==> src/rtl/token_ring_ctrl_if.sv <==
// Bus between the token ring node controller and its neighbours: ring RX
// decoder, ring TX encoder and node core. The master modport is the
// controller side; the slave modport is the environment side.
interface token_ring_ctrl_if #(
  parameter int ADDR_W = 4
);
  logic              rx_has_data;
  logic [2:0]        rx_type;
  logic [ADDR_W-1:0] rx_addr;
  logic              bad_decode;
  logic              rx_ready;
  logic              tx_ready;
  logic              tx_load;
  logic [1:0]        tx_data_select;
  logic              tx_nack;
  logic              Packet_From_Node_Valid;
  logic              Core_Load_Ack;
  logic              Packet_To_Node_Valid;
  logic              pkt_dropped;
  logic              token_held;

  modport master (
    input  rx_has_data, rx_type, rx_addr, bad_decode, tx_ready,
           Packet_From_Node_Valid,
    output rx_ready, tx_load, tx_data_select, tx_nack, Core_Load_Ack,
           Packet_To_Node_Valid, pkt_dropped, token_held
  );

  modport slave (
    output rx_has_data, rx_type, rx_addr, bad_decode, tx_ready,
           Packet_From_Node_Valid,
    input  rx_ready, tx_load, tx_data_select, tx_nack, Core_Load_Ack,
           Packet_To_Node_Valid, pkt_dropped, token_held
  );
endinterface

==> src/rtl/token_ring_ctrl.sv <==
// Token ring node controller: forwards ring traffic, delivers packets
// addressed to this node and answers them with ACK/NACK, owns the token and
// sends up to TOKEN_HOLD core packets per visit with ACK timeout and bounded
// retry. All outputs are registered; pulses last exactly one cycle.
// Optional feature macro: TOKEN_REGEN_EN -- the master node (NODE_ADDR==0)
// regenerates a lost token after LOST_TMO idle LISTEN cycles. Without it no
// watchdog counter is built.
module token_ring_ctrl #(
  parameter int ADDR_W     = 4,
  parameter int NODE_ADDR  = 1,
  parameter int MAX_RETRY  = 3,
  parameter int ACK_TMO    = 64,
  parameter int TOKEN_HOLD = 2,
  parameter int LOST_TMO   = 1024
) (
  input logic Clk_R,
  input logic Rst_R,
  token_ring_ctrl_if.master bus
);

  localparam logic [2:0] TY_TOKEN  = 3'b111;
  localparam logic [2:0] TY_ACK    = 3'b000;
  localparam logic [2:0] TY_NACK   = 3'b011;
  localparam logic [2:0] TY_DATA_C = 3'b010;
  localparam logic [2:0] TY_DATA_3 = 3'b001;

  localparam logic [1:0] SEL_TOKEN = 2'b00;
  localparam logic [1:0] SEL_FWD   = 2'b01;
  localparam logic [1:0] SEL_NODE  = 2'b10;
  localparam logic [1:0] SEL_REPLY = 2'b11;

  localparam int TMO_W  = $clog2(ACK_TMO + 1);
  localparam int SENT_W = $clog2(TOKEN_HOLD + 1);
  localparam logic [ADDR_W-1:0] MY_ADDR = ADDR_W'(NODE_ADDR);
  localparam logic IS_MASTER = (NODE_ADDR == 0);

  if (MAX_RETRY < 1 || MAX_RETRY > 15 || ACK_TMO < 2 || ACK_TMO > 65535 ||
      TOKEN_HOLD < 1 || TOKEN_HOLD > 15 || LOST_TMO < 2) begin : g_param_check
    $error("token_ring_ctrl: parameter out of range");
  end

  typedef enum logic [3:0] {
    INIT, LISTEN, CHECK, FORWARD, REPLY, RX_DONE,
    HAVE_TOKEN, SEND, WAIT_ACK, ERR
  } state_t;

  state_t              state;
  logic [3:0]          retry_cnt;
  logic [SENT_W-1:0]   sent_cnt;
  logic [TMO_W-1:0]    tmo_cnt;
  logic                reply_nack;

  logic                rx_ready_r;
  logic                tx_load_r;
  logic [1:0]          tx_sel_r;
  logic                tx_nack_r;
  logic                core_ack_r;
  logic                to_node_r;
  logic                dropped_r;
  logic                token_held_r;

  // A packet whose rx_ready pulse is on the bus this cycle is already
  // consumed; the decoder only drops rx_has_data after this edge.
  logic rx_valid;
  logic rx_is_data;
  logic rx_to_us;
  logic nack_to_us;
  logic regen;

  assign rx_valid   = bus.rx_has_data & ~rx_ready_r;
  assign rx_is_data = (bus.rx_type == TY_DATA_C) | (bus.rx_type == TY_DATA_3);
  assign rx_to_us   = (bus.rx_addr == MY_ADDR);
  assign nack_to_us = rx_valid & (bus.rx_type == TY_NACK) & rx_to_us;

  function automatic logic [SENT_W-1:0] sent_inc(input logic [SENT_W-1:0] c);
    if (c >= SENT_W'(TOKEN_HOLD)) return c;
    return c + SENT_W'(1);
  endfunction

`ifdef TOKEN_REGEN_EN
  localparam int LOST_W = $clog2(LOST_TMO + 1);
  logic [LOST_W-1:0] lost_cnt;

  assign regen = IS_MASTER && (lost_cnt >= LOST_W'(LOST_TMO - 1));

  // Lost-token watchdog: counts master LISTEN cycles, cleared by any rx TOKEN.
  always_ff @(posedge Clk_R or posedge Rst_R) begin
    if (Rst_R) begin
      lost_cnt <= '0;
    end else if (!IS_MASTER) begin
      lost_cnt <= '0;
    end else if (state == CHECK && bus.rx_type == TY_TOKEN) begin
      lost_cnt <= '0;
    end else if (state == LISTEN) begin
      if (regen && !rx_valid)
        lost_cnt <= '0;
      else if (lost_cnt != LOST_W'(LOST_TMO))
        lost_cnt <= lost_cnt + LOST_W'(1);
    end
  end
`else
  assign regen = 1'b0;
`endif

  // Node control FSM with registered handshake outputs.
  always_ff @(posedge Clk_R or posedge Rst_R) begin
    if (Rst_R) begin
      state        <= INIT;
      retry_cnt    <= '0;
      sent_cnt     <= '0;
      tmo_cnt      <= '0;
      reply_nack   <= 1'b0;
      rx_ready_r   <= 1'b0;
      tx_load_r    <= 1'b0;
      tx_sel_r     <= SEL_TOKEN;
      tx_nack_r    <= 1'b0;
      core_ack_r   <= 1'b0;
      to_node_r    <= 1'b0;
      dropped_r    <= 1'b0;
      token_held_r <= 1'b0;
    end else begin
      rx_ready_r <= 1'b0;
      tx_load_r  <= 1'b0;
      core_ack_r <= 1'b0;
      to_node_r  <= 1'b0;
      dropped_r  <= 1'b0;
      case (state)
        INIT: begin
          if (IS_MASTER) begin
            state        <= HAVE_TOKEN;
            token_held_r <= 1'b1;
            sent_cnt     <= '0;
          end else begin
            state <= LISTEN;
          end
        end
        LISTEN: begin
          if (rx_valid) begin
            state <= CHECK;
          end else if (regen) begin
            state        <= HAVE_TOKEN;
            token_held_r <= 1'b1;
            sent_cnt     <= '0;
          end
        end
        CHECK: begin
          if (bus.rx_type == TY_TOKEN) begin
            rx_ready_r   <= 1'b1;
            sent_cnt     <= '0;
            token_held_r <= 1'b1;
            state        <= HAVE_TOKEN;
          end else if (bus.rx_type == TY_ACK || bus.rx_type == TY_NACK ||
                       (rx_is_data && !rx_to_us)) begin
            state <= FORWARD;
          end else if (rx_is_data) begin
            reply_nack <= bus.bad_decode;
            to_node_r  <= ~bus.bad_decode;
            state      <= REPLY;
          end else begin
            rx_ready_r <= 1'b1;
            state      <= LISTEN;
          end
        end
        FORWARD: begin
          if (bus.tx_ready) begin
            tx_load_r <= 1'b1;
            tx_sel_r  <= SEL_FWD;
            tx_nack_r <= 1'b0;
            state     <= RX_DONE;
          end
        end
        REPLY: begin
          if (bus.tx_ready) begin
            tx_load_r <= 1'b1;
            tx_sel_r  <= SEL_REPLY;
            tx_nack_r <= reply_nack;
            state     <= RX_DONE;
          end
        end
        // Release the held packet one cycle after its load so that
        // rx_ready and tx_load never share a cycle.
        RX_DONE: begin
          rx_ready_r <= 1'b1;
          state      <= LISTEN;
        end
        HAVE_TOKEN: begin
          if (bus.Packet_From_Node_Valid && sent_cnt < SENT_W'(TOKEN_HOLD)) begin
            state <= SEND;
          end else if (bus.tx_ready) begin
            tx_load_r    <= 1'b1;
            tx_sel_r     <= SEL_TOKEN;
            tx_nack_r    <= 1'b0;
            token_held_r <= 1'b0;
            state        <= LISTEN;
          end
        end
        SEND: begin
          if (bus.tx_ready) begin
            tx_load_r <= 1'b1;
            tx_sel_r  <= SEL_NODE;
            tx_nack_r <= 1'b0;
            tmo_cnt   <= '0;
            state     <= WAIT_ACK;
          end
        end
        WAIT_ACK: begin
          tmo_cnt <= tmo_cnt + TMO_W'(1);
          if (rx_valid && bus.rx_type == TY_ACK && rx_to_us) begin
            rx_ready_r <= 1'b1;
            core_ack_r <= 1'b1;
            sent_cnt   <= sent_inc(sent_cnt);
            retry_cnt  <= '0;
            state      <= HAVE_TOKEN;
          end else if (nack_to_us || tmo_cnt == TMO_W'(ACK_TMO - 1)) begin
            if (nack_to_us)
              rx_ready_r <= 1'b1;
            if (retry_cnt < 4'(MAX_RETRY)) begin
              retry_cnt <= retry_cnt + 4'd1;
              state     <= SEND;
            end else begin
              core_ack_r <= 1'b1;
              dropped_r  <= 1'b1;
              retry_cnt  <= '0;
              sent_cnt   <= sent_inc(sent_cnt);
              state      <= HAVE_TOKEN;
            end
          end else if (rx_valid) begin
            rx_ready_r <= 1'b1;
          end
        end
        ERR: begin
          token_held_r <= 1'b0;
          state        <= LISTEN;
        end
        default: begin
          token_held_r <= 1'b0;
          state        <= LISTEN;
        end
      endcase
    end
  end

  assign bus.rx_ready             = rx_ready_r;
  assign bus.tx_load              = tx_load_r;
  assign bus.tx_data_select       = tx_sel_r;
  assign bus.tx_nack              = tx_nack_r;
  assign bus.Core_Load_Ack        = core_ack_r;
  assign bus.Packet_To_Node_Valid = to_node_r;
  assign bus.pkt_dropped          = dropped_r;
  assign bus.token_held           = token_held_r;

endmodule
==> src/flat_wrapper.sv <==
// flat-port wrapper written by rule: the top's interface ports become plain ports
module token_ring_ctrl_flat 
#(
  parameter int ADDR_W     = 4,
  parameter int NODE_ADDR  = 1,
  parameter int MAX_RETRY  = 3,
  parameter int ACK_TMO    = 64,
  parameter int TOKEN_HOLD = 2,
  parameter int LOST_TMO   = 1024
)
  (Clk_R, Rst_R, bus_rx_has_data, bus_rx_type, bus_rx_addr, bus_bad_decode, bus_tx_ready, bus_Packet_From_Node_Valid, bus_rx_ready, bus_tx_load, bus_tx_data_select, bus_tx_nack, bus_Core_Load_Ack, bus_Packet_To_Node_Valid, bus_pkt_dropped, bus_token_held);
  token_ring_ctrl_if #(.ADDR_W(ADDR_W)) bus_i ();
  input logic Clk_R;
  input logic Rst_R;
  input wire logic [$bits(bus_i.rx_has_data)-1:0] bus_rx_has_data;
  input wire logic [$bits(bus_i.rx_type)-1:0] bus_rx_type;
  input wire logic [$bits(bus_i.rx_addr)-1:0] bus_rx_addr;
  input wire logic [$bits(bus_i.bad_decode)-1:0] bus_bad_decode;
  input wire logic [$bits(bus_i.tx_ready)-1:0] bus_tx_ready;
  input wire logic [$bits(bus_i.Packet_From_Node_Valid)-1:0] bus_Packet_From_Node_Valid;
  output wire logic [$bits(bus_i.rx_ready)-1:0] bus_rx_ready;
  output wire logic [$bits(bus_i.tx_load)-1:0] bus_tx_load;
  output wire logic [$bits(bus_i.tx_data_select)-1:0] bus_tx_data_select;
  output wire logic [$bits(bus_i.tx_nack)-1:0] bus_tx_nack;
  output wire logic [$bits(bus_i.Core_Load_Ack)-1:0] bus_Core_Load_Ack;
  output wire logic [$bits(bus_i.Packet_To_Node_Valid)-1:0] bus_Packet_To_Node_Valid;
  output wire logic [$bits(bus_i.pkt_dropped)-1:0] bus_pkt_dropped;
  output wire logic [$bits(bus_i.token_held)-1:0] bus_token_held;
  assign bus_i.rx_has_data = bus_rx_has_data;
  assign bus_i.rx_type = bus_rx_type;
  assign bus_i.rx_addr = bus_rx_addr;
  assign bus_i.bad_decode = bus_bad_decode;
  assign bus_i.tx_ready = bus_tx_ready;
  assign bus_i.Packet_From_Node_Valid = bus_Packet_From_Node_Valid;
  assign bus_rx_ready = bus_i.rx_ready;
  assign bus_tx_load = bus_i.tx_load;
  assign bus_tx_data_select = bus_i.tx_data_select;
  assign bus_tx_nack = bus_i.tx_nack;
  assign bus_Core_Load_Ack = bus_i.Core_Load_Ack;
  assign bus_Packet_To_Node_Valid = bus_i.Packet_To_Node_Valid;
  assign bus_pkt_dropped = bus_i.pkt_dropped;
  assign bus_token_held = bus_i.token_held;
  token_ring_ctrl #(.ADDR_W(ADDR_W), .NODE_ADDR(NODE_ADDR), .MAX_RETRY(MAX_RETRY), .ACK_TMO(ACK_TMO), .TOKEN_HOLD(TOKEN_HOLD), .LOST_TMO(LOST_TMO)) u_core (.Clk_R(Clk_R), .Rst_R(Rst_R), .bus(bus_i));
endmodule
==> config.mk <==
export PLATFORM = ihp-sg13g2
export DESIGN_NAME = token_ring_ctrl_flat
export DESIGN_NICKNAME = d
export VERILOG_FILES = /design/src/rtl/token_ring_ctrl_if.sv /design/src/rtl/token_ring_ctrl.sv /design/src/flat_wrapper.sv
export SDC_FILE = /design/constraint.sdc
export NUM_CORES = 1
export LEC_CHECK = 0
export ABC_CLOCK_PERIOD_IN_PS = 2300
export BUFFER_PORTS_ARGS = -buffer_cell sg13g2_buf_2
export CELL_PAD_IN_SITES_DETAIL_PLACEMENT = 1
export CELL_PAD_IN_SITES_GLOBAL_PLACEMENT = 2
export CORE_ASPECT_RATIO = 1.4
export CORE_MARGIN = 35
export CORE_UTILIZATION = 40
export CTS_CLUSTER_DIAMETER = 50
export DETAILED_ROUTE_END_ITERATION = 8
export PLACE_DENSITY_LB_ADDON = 0.1
export SLEW_MARGIN = 10
export SYNTH_ARGS = -nofsm -noshare
export SYNTH_HDL_FRONTEND = slang
export SYNTH_SLANG_ARGS = --single-unit
==> constraint.sdc <==
create_clock -name Clk_R -period 2.3 [get_ports Clk_R]
set_input_delay 0.23 -clock Clk_R [delete_from_list [all_inputs] [get_ports Clk_R]]
set_output_delay 0.23 -clock Clk_R [all_outputs]
set_load 0.02 [all_outputs]
==> results of run 1 <==
[sequential cells by signal, indices dropped and copies added (netlist names)]
register / flops
u_core.tmo_cnt: 7
u_core.state: 4
u_core.bus.tx_data_select: 2
u_core.retry_cnt: 2
u_core.sent_cnt: 2
u_core.bus.Core_Load_Ack: 1
u_core.bus.Packet_To_Node_Valid: 1
u_core.bus.pkt_dropped: 1
u_core.bus.rx_ready: 1
u_core.bus.token_held: 1
u_core.bus.tx_load: 1
u_core.bus.tx_nack: 1
u_core.reply_nack: 1
[power by group through the flow]
stage          clock, mW  combinational (mW)  sequential [mW]
4_1_cts            0.191               0.409            0.836
3_5_place_dp           0               0.407            0.843
3_3_place_gp           0               0.400            0.836
6_report           0.187               0.409            0.838
2_1_floorplan          0               0.298            0.836
5_1_grt            0.208               0.448            0.848
[metrics by stage]
step / cell area [um2] / setup slack [ns] / utilization / hold slack, ns / cells
after floorplan: 2762 / 1.110 / - / 0.2668 / 182
after global placement: 2934 / 0.8943 / 0.4430 / 0.2714 / 204
after detailed placement: 2934 / 0.8672 / 0.4430 / 0.2821 / 204
after CTS: 3023 / 0.8400 / 0.4564 / 0.1539 / 212
after global routing: 3023 / 0.6972 / 0.4564 / 0.1558 / 212
final: 3023 / 0.8251 / 0.4564 / 0.1573 / 212
[logic make-up (layout without fill, tap and decap cells)]
logic type / count (synthesis) / in the layout / share of synthesized area
AOI/OAI and AO/OA: 48 / 48 / 0.1689
DFF: 25 / 25 / 0.4435
buffers and inverters: 18 / 48 / 0.04993
xor gates and xnor gates: 4 / 4 / 0.02102
muxes: 5 / 5 / 0.03285
and+or+nand+nor: 82 / 82 / 0.2838
[cell type report]
type,count,share of cell area
Clock buffer,5,0.02401
Multi-Input combinational cell,139,0.4628
Clock inverter,3,0.005402
Inverter,10,0.01801
Timing Repair Buffer,30,0.08463
Sequential cell,25,0.4052
[worst min-delay path by stage]
stage	endpoint
CTS	u_core.bus.Packet_To_Node_Valid
detailed placement	u_core.bus.token_held
finish	u_core.bus.Packet_To_Node_Valid
global placement	u_core.bus.token_held
global route	u_core.bus.Packet_To_Node_Valid
floorplan	u_core.bus.tx_nack
[worst reg2reg max path: cells and delay by family (launching register included)]
family          cells  stage delay [ns]
buf+inv             1             0.15
mux                 1             0.16
flops               1             0.23
compound gates      1             0.36
simple gates        3             0.46
[routing by layer]
layer,track usage,part of all wire,up-vias
Metal1,-,-,720
Metal2,0.1050,0.62,665
Metal3,0.04619,0.36,24
Metal4,0,0.019,0
Metal5,0,0,-
[cells in the mapped netlist (4+ instances only)]
| library cell | count | share of area |
|---|---|---|
| sg13g2_nand3_1 | 11 | 0.036 |
| sg13g2_nand2b_1 | 9 | 0.030 |
| sg13g2_or2_1 | 6 | 0.020 |
| sg13g2_a21oi_1 | 15 | 0.049 |
| sg13g2_dfrbpq_1 | 25 | 0.44 |
| sg13g2_nand2_1 | 13 | 0.034 |
| sg13g2_nor2_1 | 11 | 0.029 |
| sg13g2_mux2_1 | 5 | 0.033 |
| sg13g2_o21ai_1 | 26 | 0.085 |
| sg13g2_nor3_1 | 7 | 0.023 |
| sg13g2_inv_1 | 10 | 0.020 |
| sg13g2_a21o_1 | 4 | 0.018 |
| sg13g2_nor2b_1 | 4 | 0.013 |
==> run_summary.xml, run 1 <==
<?xml version="1.0" encoding="UTF-8"?>
<metrics>
  <group name="timing">
    <metric name="finalSetupTns" unit="ns">0</metric>
    <metric name="rsz0062_at_grt" unit="">false</metric>
    <metric name="time_the_worst_path_needs_with_i_o_delays_and_setup" unit="ns">1.475</metric>
    <metric name="max_slew.worst_pin.slew" unit="ns">0.4517</metric>
    <metric name="achievable-frequency" unit="MHz">678.0</metric>
    <metric name="fanout_violations" unit="">0</metric>
    <metric name="post-route-period-util" unit="">0.6413</metric>
    <metric name="slew_viol_final" unit="">0</metric>
    <metric name="finalSetupViolations" unit="">0</metric>
    <metric name="max_slew_margin" unit="">0.8199</metric>
    <metric name="worst_clk_skew" unit="ns">0.005265</metric>
    <metric name="finalHoldViolations" unit="">0</metric>
  </group>
  <group name="setup_path">
    <metric name="setup.worst_path.end" unit="">u_core.state[2]</metric>
    <metric name="worstRegToRegCells" unit="">6</metric>
    <metric name="rrSetupSlack" unit="ns">0.83</metric>
    <metric name="cp-startpoint" unit="">u_core.state[1]</metric>
    <metric name="end_kind" unit="">flop</metric>
    <metric name="worstReg2RegEnd" unit="">u_core.state[2]</metric>
    <metric name="cp-start-kind" unit="">flop</metric>
    <metric name="cpMaxStageDelayCell" unit="">sg13g2_a221oi_1</metric>
    <metric name="critical_path.max_stage_delay" unit="ns">0.36</metric>
    <metric name="crit_fanout" unit="">7</metric>
    <metric name="worstPathBufferInverterCount" unit="">1</metric>
    <metric name="worstPathRequired" unit="ns">2.39</metric>
    <metric name="cp_top_delay_family" unit="">simple AND/OR/NAND/NOR gates</metric>
    <metric name="criticalPathCategory" unit="">reg2reg</metric>
    <metric name="r2r_start" unit="">u_core.state[1]</metric>
    <metric name="critical_path_stages" unit="">6</metric>
    <metric name="critical_path.cell_chain" unit="">buf_1, nor2b_1, nand2_1, a221oi_1, nor2_2, mux2_1</metric>
    <metric name="critical_path_arrival" unit="ns">1.56</metric>
  </group>
  <group name="placement">
    <metric name="gp_congestion" unit="">0.4605</metric>
    <metric name="port_buffers" unit="">21</metric>
    <metric name="dpl.hpwl" unit="mm">4.916</metric>
  </group>
  <group name="route">
    <metric name="route.vias.total" unit="">1409</metric>
    <metric name="number_of_routed_nets_with_antenna_violations" unit="">0</metric>
    <metric name="drt_drc_violations_left" unit="">0</metric>
    <metric name="first_pass_iters" unit="">4</metric>
    <metric name="viasPerCell" unit="">6.646</metric>
    <metric name="metal4_length" unit="um">115</metric>
    <metric name="drtIter0Drc" unit="">158</metric>
    <metric name="metal3WireLength" unit="mm">2.255</metric>
    <metric name="detailed_route_wire_length" unit="mm">6.202</metric>
    <metric name="wire_per_inst" unit="um">29.25</metric>
    <metric name="metal2Wirelength" unit="mm">3.831</metric>
  </group>
  <group name="cts">
    <metric name="clock_tree_buf_depth" unit="">2</metric>
    <metric name="clkTransAtPathRegs" unit="ns">0.05</metric>
    <metric name="post_cts_resized" unit="">0</metric>
    <metric name="post_cts_hold_buffer_count" unit="">0</metric>
    <metric name="worst_skew_pair.late_latency" unit="ns">0.20</metric>
    <metric name="clock-sinks" unit="">25</metric>
    <metric name="cts_htree_levels" unit="">2</metric>
    <metric name="clockRootBuffer" unit="">sg13g2_buf_4</metric>
    <metric name="cts_inserted_buffers" unit="">5</metric>
    <metric name="cts_tree" unit="">built</metric>
    <metric name="postCtsSetupRepairBufs" unit="">0</metric>
  </group>
  <group name="power_and_ir_drop">
    <metric name="power-per-cell-area" unit="nW/um2">474.2</metric>
    <metric name="p_seq_frac" unit="">0.584</metric>
    <metric name="clock_group_share_of_total_power" unit="">0.130</metric>
    <metric name="cellLeakagePower" unit="nW">214.2</metric>
    <metric name="comb_power_share" unit="">0.285</metric>
    <metric name="post-layout-total-power" unit="mW">1.433</metric>
    <metric name="internal_power" unit="mW">1.022</metric>
    <metric name="power.ir.vdd_worst" unit="uV">3714</metric>
    <metric name="p_switching" unit="mW">0.4115</metric>
    <metric name="power.switching_fraction" unit="">0.2871</metric>
  </group>
  <group name="synthesis">
    <metric name="netlist_area_before_placement" unit="um2">2762</metric>
    <metric name="synthesis.yosys.warnings" unit="">1</metric>
    <metric name="yosysSeqAreaShare" unit="">0.4435</metric>
    <metric name="yosys_register_bits" unit="">25</metric>
    <metric name="post_synth_net_total" unit="">195</metric>
    <metric name="synthesis.area_per_instance" unit="um2">15.17</metric>
    <metric name="synth_cells" unit="">182</metric>
    <metric name="synthDistinctLibCells" unit="">31</metric>
    <metric name="dominantRegCellSynth" unit="">sg13g2_dfrbpq_1</metric>
  </group>
  <group name="floorplan">
    <metric name="die_y_extent" unit="um">168.3</metric>
    <metric name="design.portCount" unit="">22</metric>
    <metric name="dieWidth" unit="um">140.2</metric>
    <metric name="taps" unit="">0</metric>
    <metric name="initial_core_util" unit="">0.4170</metric>
    <metric name="design.die.area" unit="um2">23600</metric>
    <metric name="placement_rows" unit="">25</metric>
    <metric name="core" unit="um2">6623</metric>
  </group>
  <group name="cells_and_area">
    <metric name="multi_input_gate_area" unit="um2">1399</metric>
    <metric name="fill_cell_total_of_the_finished_layout" unit="">484</metric>
    <metric name="post_route_cells_drive_above_1_share" unit="">0.1462</metric>
    <metric name="final_net_count" unit="">224</metric>
    <metric name="diodes" unit="">0</metric>
    <metric name="most-common-layout-cells" unit="">sg13g2_o21ai_1, sg13g2_dfrbpq_1, sg13g2_buf_2</metric>
    <metric name="seqCellArea" unit="um2">1225</metric>
    <metric name="layout.cells.most_common" unit="">sg13g2_o21ai_1</metric>
    <metric name="areaGrowthSynthToFinish" unit="%">9.461</metric>
  </group>
  <group name="flow_run">
    <metric name="max_cap_viol_count" unit="">0</metric>
  </group>
  <group name="global_routing">
    <metric name="grtUsageTotal" unit="">0.03624</metric>
    <metric name="grt_pass1_vias" unit="">1455</metric>
    <metric name="grt_overflow" unit="">0</metric>
    <metric name="initial_antenna_violation_count" unit="">0</metric>
    <metric name="grt_max_degree" unit="">9</metric>
    <metric name="global_route_wire_length_before_repair" unit="mm">9.590</metric>
  </group>
  <group name="worst_hold_path">
    <metric name="min_from" unit="">bus_bad_decode</metric>
    <metric name="worstHoldPathType" unit="">in2reg</metric>
    <metric name="hold_depth" unit="">2</metric>
  </group>
  <group name="status">
    <metric name="outcome" unit="">completed</metric>
  </group>
</metrics>
Note: power is estimated with default switching activity, not from simulation.
==> run 2: changes to the inputs <==
ABC_AREA = 1   (was not set)
ABC_CLOCK_PERIOD_IN_PS = 1200   (was 2300)
CORE_UTILIZATION = 31   (was 40)
clock period = 1.2 ns   (was 2.3 ns; I/O delays follow)
==> run_summary.xml, run 2 <==
<?xml version="1.0" encoding="UTF-8"?>
<metrics>
  <group name="synthesis">
    <metric name="synth_largest_type_area_fraction" unit="">0.4717</metric>
    <metric name="post_synth_net_total" unit="">210</metric>
    <metric name="synthesis.area_per_instance" unit="um2">13.18</metric>
    <metric name="netlist_area_before_placement" unit="um2">2596</metric>
    <metric name="synth_top_area_cell" unit="">sg13g2_dfrbpq_1</metric>
    <metric name="synthesis.yosys.warnings" unit="">1</metric>
    <metric name="yosys_register_bits" unit="">25</metric>
    <metric name="yosys-top-cells-count" unit="">sg13g2_nand2_1, sg13g2_inv_1, sg13g2_nor2_1</metric>
    <metric name="synth.most_common_cell" unit="">sg13g2_nand2_1</metric>
    <metric name="yosysSeqAreaShare" unit="">0.4717</metric>
    <metric name="synth_cells" unit="">197</metric>
    <metric name="post_synth_main_area_contributors" unit="">sg13g2_dfrbpq_1, sg13g2_nand2_1, sg13g2_nor2_1</metric>
    <metric name="dominantRegCellSynth" unit="">sg13g2_dfrbpq_1</metric>
    <metric name="synthDistinctLibCells" unit="">20</metric>
  </group>
  <group name="power_and_ir_drop">
    <metric name="internal_power" unit="mW">1.944</metric>
    <metric name="power.ir.vdd_worst" unit="uV">10580</metric>
    <metric name="power-per-cell-area" unit="nW/um2">934.5</metric>
    <metric name="comb_power_share" unit="">0.296</metric>
    <metric name="cellLeakagePower" unit="nW">292.9</metric>
    <metric name="p_seq_frac" unit="">0.575</metric>
    <metric name="power.switching_fraction" unit="">0.2988</metric>
    <metric name="p_switching" unit="mW">0.8282</metric>
    <metric name="clock_group_share_of_total_power" unit="">0.130</metric>
  </group>
  <group name="floorplan">
    <metric name="initial_core_util" unit="">0.3292</metric>
    <metric name="core" unit="um2">7887</metric>
    <metric name="placement_rows" unit="">27</metric>
    <metric name="dieWidth" unit="um">147.3</metric>
    <metric name="design.die.area" unit="um2">26270</metric>
    <metric name="die_y_extent" unit="um">178.3</metric>
    <metric name="design.portCount" unit="">22</metric>
    <metric name="taps" unit="">0</metric>
  </group>
  <group name="setup_path">
    <metric name="cpMaxStageDelayCell" unit="">sg13g2_dfrbpq_1</metric>
    <metric name="critical_path.cell_chain" unit="">nand2_2, nor2_1, nand2_1, nor2_1, inv_1, o21ai_1, nand2_1, nand2_1, o21ai_1</metric>
    <metric name="critical_path.max_stage_delay" unit="ns">0.22</metric>
    <metric name="worstPathRequired" unit="ns">1.29</metric>
    <metric name="cp-start-kind" unit="">flop</metric>
    <metric name="cp_common_cell" unit="">sg13g2_nand2_1</metric>
    <metric name="end_kind" unit="">flop</metric>
    <metric name="critical_path_arrival" unit="ns">1.19</metric>
    <metric name="crit_fanout" unit="">4</metric>
    <metric name="criticalPathCategory" unit="">reg2reg</metric>
  </group>
  <group name="route">
    <metric name="wire_per_inst" unit="um">24.70</metric>
    <metric name="number_of_routed_nets_with_antenna_violations" unit="">0</metric>
    <metric name="drtIter0Drc" unit="">71</metric>
    <metric name="viasPerCell" unit="">5.662</metric>
    <metric name="metal4_length" unit="um">37</metric>
    <metric name="route.vias.total" unit="">1342</metric>
    <metric name="metal2Wirelength" unit="mm">3.852</metric>
    <metric name="metal3WireLength" unit="mm">1.964</metric>
    <metric name="drt_drc_violations_left" unit="">0</metric>
    <metric name="detailed_route_wire_length" unit="mm">5.855</metric>
    <metric name="first_pass_iters" unit="">4</metric>
  </group>
  <group name="cells_and_area">
    <metric name="diodes" unit="">0</metric>
    <metric name="layout.cells.most_common" unit="">sg13g2_nand2_1</metric>
    <metric name="largest_register_ffs" unit="">7</metric>
    <metric name="fin_util" unit="">0.3761</metric>
    <metric name="final_cells" unit="">237</metric>
    <metric name="most-common-layout-cells" unit="">sg13g2_nand2_1, sg13g2_inv_1, sg13g2_nor2_1, sg13g2_dfrbpq_1, sg13g2_buf_2</metric>
    <metric name="areaGrowthSynthToFinish" unit="%">14.26</metric>
    <metric name="final_net_count" unit="">249</metric>
    <metric name="post_route_cells_drive_above_1_share" unit="">0.1899</metric>
    <metric name="regMostFlops" unit="">u_core.tmo_cnt</metric>
    <metric name="largest_registers" unit="">u_core.tmo_cnt x7, u_core.state x4</metric>
  </group>
  <group name="timing">
    <metric name="finalSetupViolations" unit="">0</metric>
    <metric name="hold_ws" unit="ns">0.06273</metric>
    <metric name="postLayoutSetupSlackWorst" unit="ns">0.09871</metric>
    <metric name="finalHoldViolations" unit="">0</metric>
    <metric name="fanout_violations" unit="">0</metric>
    <metric name="slew_viol_final" unit="">0</metric>
    <metric name="max_slew.worst_pin.slew" unit="ns">0.2373</metric>
    <metric name="achievable-frequency" unit="MHz">908.0</metric>
    <metric name="max_slew_margin" unit="">0.9054</metric>
    <metric name="time_the_worst_path_needs_with_i_o_delays_and_setup" unit="ns">1.101</metric>
    <metric name="rsz0062_at_grt" unit="">true</metric>
    <metric name="worst_clk_skew" unit="ns">0.003079</metric>
    <metric name="finalSetupTns" unit="ns">0</metric>
    <metric name="post-route-period-util" unit="">0.9177</metric>
  </group>
  <group name="cts">
    <metric name="worst_skew_pair.late_latency" unit="ns">0.20</metric>
    <metric name="cts_inserted_buffers" unit="">5</metric>
    <metric name="clkTransAtPathRegs" unit="ns">0.05</metric>
    <metric name="cts_htree_levels" unit="">2</metric>
    <metric name="post_cts_hold_buffer_count" unit="">0</metric>
    <metric name="cts_tree" unit="">built</metric>
    <metric name="clockRootBuffer" unit="">sg13g2_buf_4</metric>
    <metric name="clock_tree_buf_depth" unit="">2</metric>
    <metric name="clock-sinks" unit="">25</metric>
  </group>
  <group name="global_routing">
    <metric name="global_route_wire_length_before_repair" unit="mm">9.129</metric>
    <metric name="grt_pass1_vias" unit="">1388</metric>
    <metric name="grtUsageTotal" unit="">0.03152</metric>
    <metric name="initial_antenna_violation_count" unit="">0</metric>
    <metric name="grt_max_degree" unit="">9</metric>
    <metric name="grt_overflow" unit="">0</metric>
  </group>
  <group name="placement">
    <metric name="dp_cells" unit="">225</metric>
    <metric name="port_buffers" unit="">21</metric>
    <metric name="preCtsSetupSlack" unit="ns">0.02585</metric>
    <metric name="dpl.hpwl" unit="mm">4.858</metric>
    <metric name="gp_congestion" unit="">0.4637</metric>
  </group>
  <group name="flow_run">
    <metric name="max_cap_viol_count" unit="">0</metric>
  </group>
  <group name="worst_hold_path">
    <metric name="worstHoldPathType" unit="">in2reg</metric>
  </group>
  <group name="status">
    <metric name="outcome" unit="">completed</metric>
  </group>
</metrics>
## run 2: cell types whose count changed in the layout (fill, tap and decap cells not counted), sizes merged, moves of 5 or more
cell    change
o21ai      -11
a21oi       -7
or2         -6
inv        +19
mux2        -5
nor2       +18
nand2      +38
nand3       +8
nand2b      -5
## run 2: through the flow
| step | instance area [um2] | total power, mW |
|---|---|---|
| 3_3_place_gp | 2814 | 2.379 |
| 6_report | 2967 | 2.772 |
| 3_5_place_dp | 2814 | 2.408 |
| 4_1_cts | 2903 | 2.775 |
| 5_1_grt | 2967 | 2.957 |
| 2_1_floorplan | 2596 | 2.160 |
## run 2: worst paths after layout
| path | startpoint | slack (ns) | cells past startpoint | endpoint |
|---|---|---|---|---|
| min in group asynchronous | Rst_R | 0.26 | 2 | u_core.bus.tx_load |
| setup / recovery | u_core.tmo_cnt[0] | 0.1 | 9 | u_core.tmo_cnt[6] |
| hold reg to reg | u_core.tmo_cnt[6] | 0.29 | 2 | u_core.tmo_cnt[6] |
| max in group asynchronous | Rst_R | 0.63 | 3 | u_core.state[3] |
| setup reg to reg | u_core.tmo_cnt[0] | 0.1 | 9 | u_core.tmo_cnt[6] |
| hold / removal | bus_bad_decode | 0.06 | 2 | u_core.bus.Packet_To_Node_Valid |
## run 2: per-layer routing
metal / global-route usage / vias up / part of all wire
Metal2: 0.09291 / 608 / 0.66
Metal4: 0 / 0 / 0.0063
Metal3: 0.03935 / 14 / 0.34
Metal1: - / 720 / -
Metal5: 0 / - / 0
## run 2: cells by family (layout without fill, tap and decap cells)
family | Yosys count | count (layout) | synth area share
AO/OA/AOI/OAI | 25 | 25 | 0.08872
buffers and inverters | 31 | 71 | 0.07617
flip-flops | 25 | 25 | 0.4717
AND/OR/NAND/NOR | 116 | 116 | 0.3634
## run 2: power groups by stage
stage          registers (mW)  clock network [mW]  logic, mW
5_1_grt                  1.61               0.415      0.931
4_1_cts                  1.59               0.381      0.802
3_5_place_dp             1.61                   0      0.798
3_3_place_gp             1.60                   0      0.777
6_report                 1.59               0.360      0.819
2_1_floorplan            1.61                   0      0.547
## run 2: final cells by class
type                       instances  area (um2)
timing repair buffer              34       295.7
multi-input combinational        141        1196
sequential                        25        1227
fill                             609        4921
clock inverter                     3       16.33
clock buffer                       5       72.58
inverter                          29       159.7
## run 2: repair_timing
action,CTS,global route
setup buffers,0,5
endpoints found under the setup margin,0,9
resized for setup,0,9
## run 2: worst max-delay path, delay by kind of cell, from the launching register on
family	cells	cell delay, ns
AND/OR/NAND/NOR	6	0.54
AO/OA/AOI/OAI	2	0.16
buffers and inverters	1	0.06
flip-flops	1	0.22
==> run 3: changes to the inputs <==
CORE_UTILIZATION = 32   (was 31)
CTS_BUF_LIST = sg13g2_buf_4   (was not set)
==> run_summary.xml, run 3 (same netlist as run 2, synthesis figures left out) <==
<?xml version="1.0" encoding="UTF-8"?>
<metrics>
  <group name="global_routing">
    <metric name="grt_max_degree" unit="">9</metric>
    <metric name="global_route_wire_length_before_repair" unit="mm">9.093</metric>
    <metric name="global_route.usage.metal4" unit="">0</metric>
    <metric name="grt_use_metal2" unit="">0.09328</metric>
    <metric name="grt_most_used_layer" unit="">Metal2</metric>
    <metric name="grt_pass1_vias" unit="">1371</metric>
    <metric name="grt_overflow" unit="">0</metric>
    <metric name="globalRoutemetal3Util" unit="">0.04016</metric>
    <metric name="grtUsageTotal" unit="">0.03187</metric>
    <metric name="initial_antenna_violation_count" unit="">0</metric>
  </group>
  <group name="floorplan">
    <metric name="die_y_extent" unit="um">176.6</metric>
    <metric name="design.die.area" unit="um2">25800</metric>
    <metric name="core" unit="um2">7740</metric>
    <metric name="initial_core_util" unit="">0.3354</metric>
    <metric name="dieWidth" unit="um">146.1</metric>
    <metric name="placement_rows" unit="">27</metric>
    <metric name="design.portCount" unit="">22</metric>
    <metric name="taps" unit="">0</metric>
  </group>
  <group name="timing">
    <metric name="fanout_violations" unit="">0</metric>
    <metric name="max_slew.worst_pin.slew" unit="ns">0.2223</metric>
    <metric name="postLayoutSetupSlackWorst" unit="ns">0.07723</metric>
    <metric name="rsz0062_at_grt" unit="">true</metric>
    <metric name="achievable-frequency" unit="MHz">890.7</metric>
    <metric name="time_the_worst_path_needs_with_i_o_delays_and_setup" unit="ns">1.123</metric>
    <metric name="slew_viol_final" unit="">0</metric>
    <metric name="finalHoldViolations" unit="">0</metric>
    <metric name="hold_ws" unit="ns">0.06283</metric>
    <metric name="post-route-period-util" unit="">0.9356</metric>
    <metric name="worst_clk_skew" unit="ns">0.005186</metric>
    <metric name="max_slew_margin" unit="">0.9114</metric>
    <metric name="finalSetupViolations" unit="">0</metric>
    <metric name="finalSetupTns" unit="ns">0</metric>
  </group>
  <group name="flow_run">
    <metric name="max_cap_viol_count" unit="">0</metric>
  </group>
  <group name="placement">
    <metric name="dp_cells" unit="">224</metric>
    <metric name="place_area" unit="um2">2812</metric>
    <metric name="dpl.hpwl" unit="mm">5.143</metric>
    <metric name="preCtsSetupSlack" unit="ns">-0.002786</metric>
    <metric name="gp_congestion" unit="">0.4551</metric>
    <metric name="port_buffers" unit="">21</metric>
  </group>
  <group name="cells_and_area">
    <metric name="final_cells" unit="">241</metric>
    <metric name="most-common-layout-cells" unit="">sg13g2_nand2_1, sg13g2_inv_1, sg13g2_nor2_1</metric>
    <metric name="layout.cells.most_common" unit="">sg13g2_nand2_1</metric>
    <metric name="diodes" unit="">0</metric>
    <metric name="fill_cell_total_of_the_finished_layout" unit="">598</metric>
    <metric name="fin_util" unit="">0.3915</metric>
    <metric name="final_net_count" unit="">253</metric>
    <metric name="largest_registers" unit="">u_core.tmo_cnt x7, u_core.state x4</metric>
    <metric name="largest_register_ffs" unit="">7</metric>
    <metric name="regMostFlops" unit="">u_core.tmo_cnt</metric>
    <metric name="areaGrowthSynthToFinish" unit="%">16.70</metric>
    <metric name="post_route_cells_drive_above_1_share" unit="">0.2199</metric>
    <metric name="layout.cell_area.non_filler" unit="um2">3030</metric>
  </group>
  <group name="route">
    <metric name="first_pass_iters" unit="">4</metric>
    <metric name="number_of_routed_nets_with_antenna_violations" unit="">0</metric>
    <metric name="detailed_route_wire_length" unit="mm">6.166</metric>
    <metric name="route.vias.total" unit="">1359</metric>
    <metric name="drt_drc_violations_left" unit="">0</metric>
    <metric name="viasPerCell" unit="">5.639</metric>
    <metric name="drtIter0Drc" unit="">83</metric>
    <metric name="wire_per_inst" unit="um">25.59</metric>
  </group>
  <group name="setup_path">
    <metric name="cp_top_delay_family" unit="">simple AND/OR/NAND/NOR gates</metric>
    <metric name="critical_path.cell_chain" unit="">nand2_2, nor3_2, nand4_1, buf_1, nand3_1, buf_4, nand2_2, nand2_1, nand2_1</metric>
    <metric name="end_kind" unit="">flop</metric>
    <metric name="critical_path_arrival" unit="ns">1.20</metric>
    <metric name="worstPathBufferInverterCount" unit="">2</metric>
    <metric name="criticalPathCategory" unit="">reg2reg</metric>
    <metric name="cp-start-kind" unit="">flop</metric>
    <metric name="cpMaxStageDelayCell" unit="">sg13g2_dfrbpq_1</metric>
    <metric name="worstPathRequired" unit="ns">1.28</metric>
    <metric name="critical_path.max_stage_delay" unit="ns">0.22</metric>
    <metric name="crit_fanout" unit="">8</metric>
  </group>
  <group name="cts">
    <metric name="cts_tree" unit="">built</metric>
    <metric name="clockRootBuffer" unit="">sg13g2_buf_4</metric>
    <metric name="worst_skew_pair.late_latency" unit="ns">0.19</metric>
    <metric name="clkTransAtPathRegs" unit="ns">0.05</metric>
    <metric name="cts_inserted_buffers" unit="">5</metric>
    <metric name="post_cts_hold_buffer_count" unit="">0</metric>
    <metric name="cts_htree_levels" unit="">2</metric>
    <metric name="clock_tree_buf_depth" unit="">2</metric>
    <metric name="clock-sinks" unit="">25</metric>
  </group>
  <group name="power_and_ir_drop">
    <metric name="cellLeakagePower" unit="nW">280.7</metric>
    <metric name="post-layout-total-power" unit="mW">2.814</metric>
    <metric name="power-per-cell-area" unit="nW/um2">928.7</metric>
    <metric name="power.ir.vdd_worst" unit="uV">9307</metric>
  </group>
  <group name="status">
    <metric name="outcome" unit="">completed</metric>
  </group>
  <group name="worst_hold_path">
    <metric name="worstHoldPathType" unit="">in2reg</metric>
  </group>
</metrics>
-- run 3: cell count changes in the layout (fill, tap and decap cells not counted), sizes merged --
cell | before | now
buf | 39 | 43
-- run 3: timing repair --
action | CTS | global route
resized for setup | 2 | 14
endpoints found under the setup margin | 3 | 12
setup buffers | 1 | 8
pin swaps | 1 | 6
-- run 3: path summary, 6_finish.rpt --
path / startpoint / to / slack, ns / depth (start not counted)
worst max-delay path: u_core.tmo_cnt[0] / u_core.state[0] / 0.08 / 9
worst min-delay path: bus_bad_decode / u_core.bus.Packet_To_Node_Valid / 0.06 / 2
worst max register to register: u_core.tmo_cnt[0] / u_core.state[0] / 0.08 / 9
worst min register to register: u_core.bus.tx_data_select[1] / u_core.bus.tx_data_select[1] / 0.29 / 2
max in group asynchronous: Rst_R / u_core.retry_cnt[0] / 0.61 / 3
min in group asynchronous: Rst_R / u_core.state[0] / 0.30 / 2
-- run 3: layer usage --
layer / routed length (um) / share of wire / vias to the layer above
Metal5: 0 / 0 / -
Metal1: - / - / 729
Metal3: 2008 / 0.33 / 13
Metal4: 82 / 0.013 / 0
Metal2: 4075 / 0.66 / 617
-- run 3: final cells by class --
cell class / instances / area, um2 / share of cell area
inverter: 29 / 161.5 / 0.05329
sequential: 25 / 1230 / 0.4060
timing repair buffer: 38 / 339.3 / 0.1120
clock inverter: 3 / 16.33 / 0.005389
multi-input combinational: 141 / 1210 / 0.3994
clock buffer: 5 / 72.58 / 0.02395
-- run 3: power breakdown --
part / switching (mW) / total, mW / internal (mW)
Combinational: 0.527 / 0.845 / 0.317
Clock: 0.189 / 0.351 / 0.162
Sequential: 0.133 / 1.62 / 1.49
